==> config.mk <==
export PLATFORM = ihp-sg13g2
export DESIGN_NAME = pipe_skid_reg
export DESIGN_NICKNAME = d
export VERILOG_FILES = /design/src/rtl/pipe_pkg.sv /design/src/rtl/pipe_skid_reg_sat_counter.sv /design/src/rtl/pipe_skid_reg.sv
export SDC_FILE = /design/constraint.sdc
export NUM_CORES = 1
export LEC_CHECK = 0
export BUFFER_PORTS_ARGS = -buffer_cell sg13g2_buf_2
export CELL_PAD_IN_SITES_DETAIL_PLACEMENT = 1
export CELL_PAD_IN_SITES_GLOBAL_PLACEMENT = 1
export CORE_MARGIN = 20
export CORE_UTILIZATION = 44
export DETAILED_ROUTE_END_ITERATION = 8
export GPL_ROUTABILITY_DRIVEN = 0
export PLACE_DENSITY_LB_ADDON = 0.1
export SYNTH_ARGS = -nofsm -noshare
export SYNTH_HDL_FRONTEND = slang
export SYNTH_HIERARCHICAL = 1
export SYNTH_SLANG_ARGS = --single-unit
export TNS_END_PERCENT = 20
==> constraint.sdc <==
create_clock -name clk -period 1.6 [get_ports clk]
set_clock_uncertainty 0.2 [all_clocks]
set_input_delay 0.4 -clock clk [delete_from_list [all_inputs] [get_ports clk]]
set_output_delay 0.4 -clock clk [all_outputs]
set_load 0.1 [all_outputs]
==> src/rtl/pipe_pkg.sv <==
// Shared types and constants for the pipeline stage register (pipe_skid_reg).
package pipe_pkg;

  typedef enum logic [1:0] {
    EMPTY = 2'b00,
    BUSY  = 2'b01,
    FULL  = 2'b10
  } pipe_state_t;

  localparam int PIPE_DEFAULT_WIDTH = 16;
  localparam int STALL_CNT_W        = 16;

endpackage

==> src/rtl/pipe_skid_reg_sat_counter.sv <==
// Saturating up-counter with synchronous clear; used for the stage's stall counter.
module sat_counter #(
  parameter int WIDTH = 16
) (
  input  logic             clk,
  input  logic             rst,
  input  logic             inc,
  input  logic             clr,
  output logic [WIDTH-1:0] count
);

  always_ff @(posedge clk or posedge rst) begin
    if (rst) begin
      count <= '0;
    end else if (clr) begin
      count <= '0;
    end else if (inc && (count != '1)) begin
      count <= count + 1'b1;
    end
  end

endmodule

==> src/rtl/pipe_skid_reg.sv <==
// Pipeline stage register with valid/ready handshake, 2-entry skid buffer and flush.
// Optional stall counter port stall_cnt is built when PIPE_STALL_CNT_EN is defined.
module pipe_skid_reg
  import pipe_pkg::*;
#(
  parameter int               WIDTH     = PIPE_DEFAULT_WIDTH,
  parameter logic [WIDTH-1:0] RESET_VAL = '0
) (
  input  logic             clk,
  input  logic             rst,
  input  logic             flush,
  input  logic             in_valid,
  output logic             in_ready,
  input  logic [WIDTH-1:0] in_data,
  output logic             out_valid,
  input  logic             out_ready,
  output logic [WIDTH-1:0] out_data,
  output pipe_state_t      dbg_state
`ifdef PIPE_STALL_CNT_EN
  ,
  output logic [STALL_CNT_W-1:0] stall_cnt
`endif
);

  // Handshake: a transfer happens on a rising edge where valid and ready are both 1.
  // in_ready/out_valid depend only on the state register (and rst), never on out_ready.

  pipe_state_t      state_q, state_d;
  logic [WIDTH-1:0] main_q, main_d;
  logic [WIDTH-1:0] skid_q, skid_d;
  logic             in_acc, out_acc;

  assign out_valid = (state_q != EMPTY);
  assign in_ready  = !rst && (state_q != FULL);
  assign out_data  = main_q;
  assign dbg_state = state_q;

  assign in_acc  = in_valid & in_ready;
  assign out_acc = out_valid & out_ready;

  always_ff @(posedge clk or posedge rst) begin
    if (rst) begin
      state_q <= EMPTY;
      main_q  <= RESET_VAL;
      skid_q  <= RESET_VAL;
    end else begin
      state_q <= state_d;
      main_q  <= main_d;
      skid_q  <= skid_d;
    end
  end

  always_comb begin
    state_d = state_q;
    main_d  = main_q;
    skid_d  = skid_q;
    case (state_q)
      EMPTY: begin
        if (in_acc) begin
          state_d = BUSY;
          main_d  = in_data;
        end
      end
      BUSY: begin
        if (in_acc && out_acc) begin
          main_d = in_data;
        end else if (in_acc) begin
          state_d = FULL;
          skid_d  = in_data;
        end else if (out_acc) begin
          state_d = EMPTY;
        end
      end
      FULL: begin
        if (out_acc) begin
          state_d = BUSY;
          main_d  = skid_q;
        end
      end
      default: state_d = EMPTY;
    endcase
    // Flush drops everything, including a word accepted this cycle; storage keeps stale data.
    if (flush) begin
      state_d = EMPTY;
      main_d  = main_q;
      skid_d  = skid_q;
    end
  end

`ifdef PIPE_STALL_CNT_EN
  sat_counter #(
    .WIDTH(STALL_CNT_W)
  ) u_stall_cnt (
    .clk  (clk),
    .rst  (rst),
    .inc  (out_valid & ~out_ready),
    .clr  (flush),
    .count(stall_cnt)
  );
`endif

endmodule
==> metrics.md <==
| Metric | Value |
|---|---|
| Critical Path RT | `1.00 ns` |
| Post-CTS Resized | `0` |
| Metal2 usage | `13.7%` |
| Critical Path, Cell by Cell | `nor2b_1 -> nor2_2 -> buf_2` |
| Final setup viols | `0` |
| Switching power share of the total | `27.1%` |
| Worst Hold Class | `primary input to flip-flop` |
| Global-route Metal3 utilization | `8.27%` |
| Mean Syn Cell Area | `26.5 um2` |
| Final min period | `1.49 ns` |
| Metal4 Resource Use GR | `0%` |
| H-tree levels | `3` |
| Combinational share of power | `23.3%` |
| Die X | `120 um` |
| TritonCTS clock tree | `built` |
| Synth Instances | `105` |
| # clock sinks | `34` |
| Vias per cell | `5.68` |
| Max-fanout violation count | `0` |
| Setup CP Type | `flip-flop to primary output` |
| Layout cell share with drive strength beyond 1 | `40.5%` |
| Clock Pin Slew Worst Setup and Hold Paths | `0.04 ns` |
| Post-DP HPWL | `3960 um` |
| Core Region | `5990 um2` |
| Final-report max-slew violation count | `0` |
| Max-Cap Viols | `0` |
| Synth cell types | `17` |
| GRT overflow | `0` |
| Crit-path max FO | `7` |
| Placed Area | `3270 um2` |
| Via count | `955` |
| Crit path capture type | `primary output` |
| Leading area contributor after synthesis | `dfrbpq_1` |
| Final Power | `2.38 mW` |
| Status | `completed` |
| Starting density of the core | `46.5%` |
| Share of power burned in registers | `58.6%` |
| Data arrival time of the worst path | `0.89 ns` |
| Metal3 routed WL | `2200 um` |
| GR Util All Layers | `5.32%` |
| Cell leakage power | `171 nW` |
| Clock network fraction of total power | `18.1%` |
| Cell Pwr Density | `691 nW/um2` |
| Final nets | `184` |
| Antenna viol nets, final | `0` |
| Largest net degree at the start of global routing | `9` |
| RSZ-0062 raised after global routing | `false` |
| Top Family by Delay on Critical Path | `simple AND/OR/NAND/NOR gates` |
| Die area | `14300 um2` |
| Period utilisation layout | `93.2%` |
| Slowest stage cell, crit path | `dfrbpq_2` |
| Post-synth top area share | `59.8%` |
| Antenna cells | `0` |
| I/O Buffers | `40` |
| Fillers | `355` |
| Hold_buf cts | `0` |
| YS warnings | `3` |
| Top Usage Layer GRT | `Metal2` |
| Worst skew pair latency | `0.22 ns` |
| CTS root buffer | `buf_4` |
| Clk buf depth | `2` |
| Die H | `120 um` |
| Num CTS Buffers | `9` |
| First-pass DRT Iterations | `2` |
| Wl on Metal2 | `2880 um` |
| Fin util | `57.5%` |
| Worst path buffer plus inverter count | `1` |
| Syn Nets | `126` |
| Antenna violations before repair | `0` |
| Critical Path Source Type | `flip-flop` |
| I/O pin cnt | `41` |
| Ranking of synthesized cells by area | `dfrbpq_1 60%, mux2_1 27%, mux2_2 4.3%` |
| Drt total wl | `5090 um` |
| Final hold violations | `0` |
| Seq/Total Area, Yosys | `59.8%` |
| Wire length on Metal4 | `0 um` |
| Fmax | `670 MHz` |
| Tap cells | `0` |
| Worst slew margin | `85.8%` |
| Post-CTS Repair Setup Buffers | `0` |
| Post-synthesis cell area | `2780 um2` |
| Cell row count | `20` |
| DR WL/cell | `30.3 um` |
| Vias in the first global route | `1144` |
| Reg-to-reg slack, setup | `0.28 ns` |
| Yosys reg bits | `34` |
| Setup Total Neg Slack | `0 ns` |
| CP max stage delay | `0.22 ns` |
| First-pass GRT wire length | `7910 um` |
| Drt first-iter violations | `19` |
| Worst-margin pin slew | `0.356 ns` |
| # DRC | `0` |
| Max IR drop VDD | `0.00438 V` |
| Pint | `1.73 mW` |
| Layout overhead on the synthesized area | `23.7%` |
| Commonest cells after routing, fill and taps aside | `42 x mux2_1, 42 x buf_2, 33 x dfrbpq_1` |
| Design area | `3440 um2` |
| Psw | `0.644 mW` |
| Hold Slack | `0.113 ns` |
==> worst paths after layout <==
check,start,endpoint,cells after the start
max in group asynchronous,rst,out_data[2],3
worst min-delay path,flush,dbg_state[0],2
worst max register to register,dbg_state[0],out_data[2],4
min in group asynchronous,rst,dbg_state[1],2
worst max-delay path,dbg_state[1],in_ready,3
worst min register to register,out_data[12],out_data[12],1
==> layout make-up <==
type | instances | area [um2] | share of cell area (%)
timing repair buffer | 52 | 543 | 15.8
sequential | 34 | 1670 | 48.4
inverter | 1 | 5.44 | 0.158
clock inverter | 6 | 32.7 | 0.949
multi-input combinational | 65 | 1060 | 30.7
clock buffer | 10 | 138 | 4.01
==> power groups by stage <==
stage / Combinational (mW) / Clock, mW / Sequential [mW]
2_1_floorplan: 0.136 / 0 / 1.69
3_3_place_gp: 0.553 / 0 / 1.40
3_5_place_dp: 0.560 / 0 / 1.41
4_1_cts: 0.561 / 0.441 / 1.40
5_1_grt: 0.576 / 0.481 / 1.41
6_report: 0.553 / 0.430 / 1.39
==> metrics by stage <==
stage | worst slack [ns] | cells
after floorplan | -0.00107 | 105
after CTS | 0.0896 | 168
after detailed placement | 0.105 | 152
final | 0.109 | 168
after global routing | 0.0230 | 168
after global placement | 0.148 | 152
==> layer usage <==
metal / share of wire [%] / up-vias
Metal4: 0 / 0
Metal3: 43 / 0
Metal5: 0 / -
Metal2: 57 / 434
Metal1: - / 521
==> logic make-up (layout without fill, tap and decap cells) <==
| kind of cell | Yosys count | in the layout | synth area share (%) |
|---|---|---|---|
| AO/OA/AOI/OAI | 3 | 3 | 1.17 |
| flip-flops | 34 | 34 | 59.8 |
| buffers and inverters | 6 | 69 | 2.35 |
| multiplexers | 48 | 48 | 31.7 |
| XOR/XNOR | 1 | 1 | 0.522 |
| AND/OR/NAND/NOR | 13 | 13 | 4.43 |
==> flip-flops by register name, indices dropped and copies added (netlist names) <==
signal     cells
dbg_state      2
out_data      16
skid_q        16
==> synthesized netlist by cell type (all sizes together) <==
master,instances
mux2,48
nand2b,3
dfrbpq,34
nor2,2
nand3b,1
nor2b,4
buf,5
nand2,1
inv,1
a21oi,3
nand3,1
or2,1
xnor2,1
(Power assumes the default switching activity.)
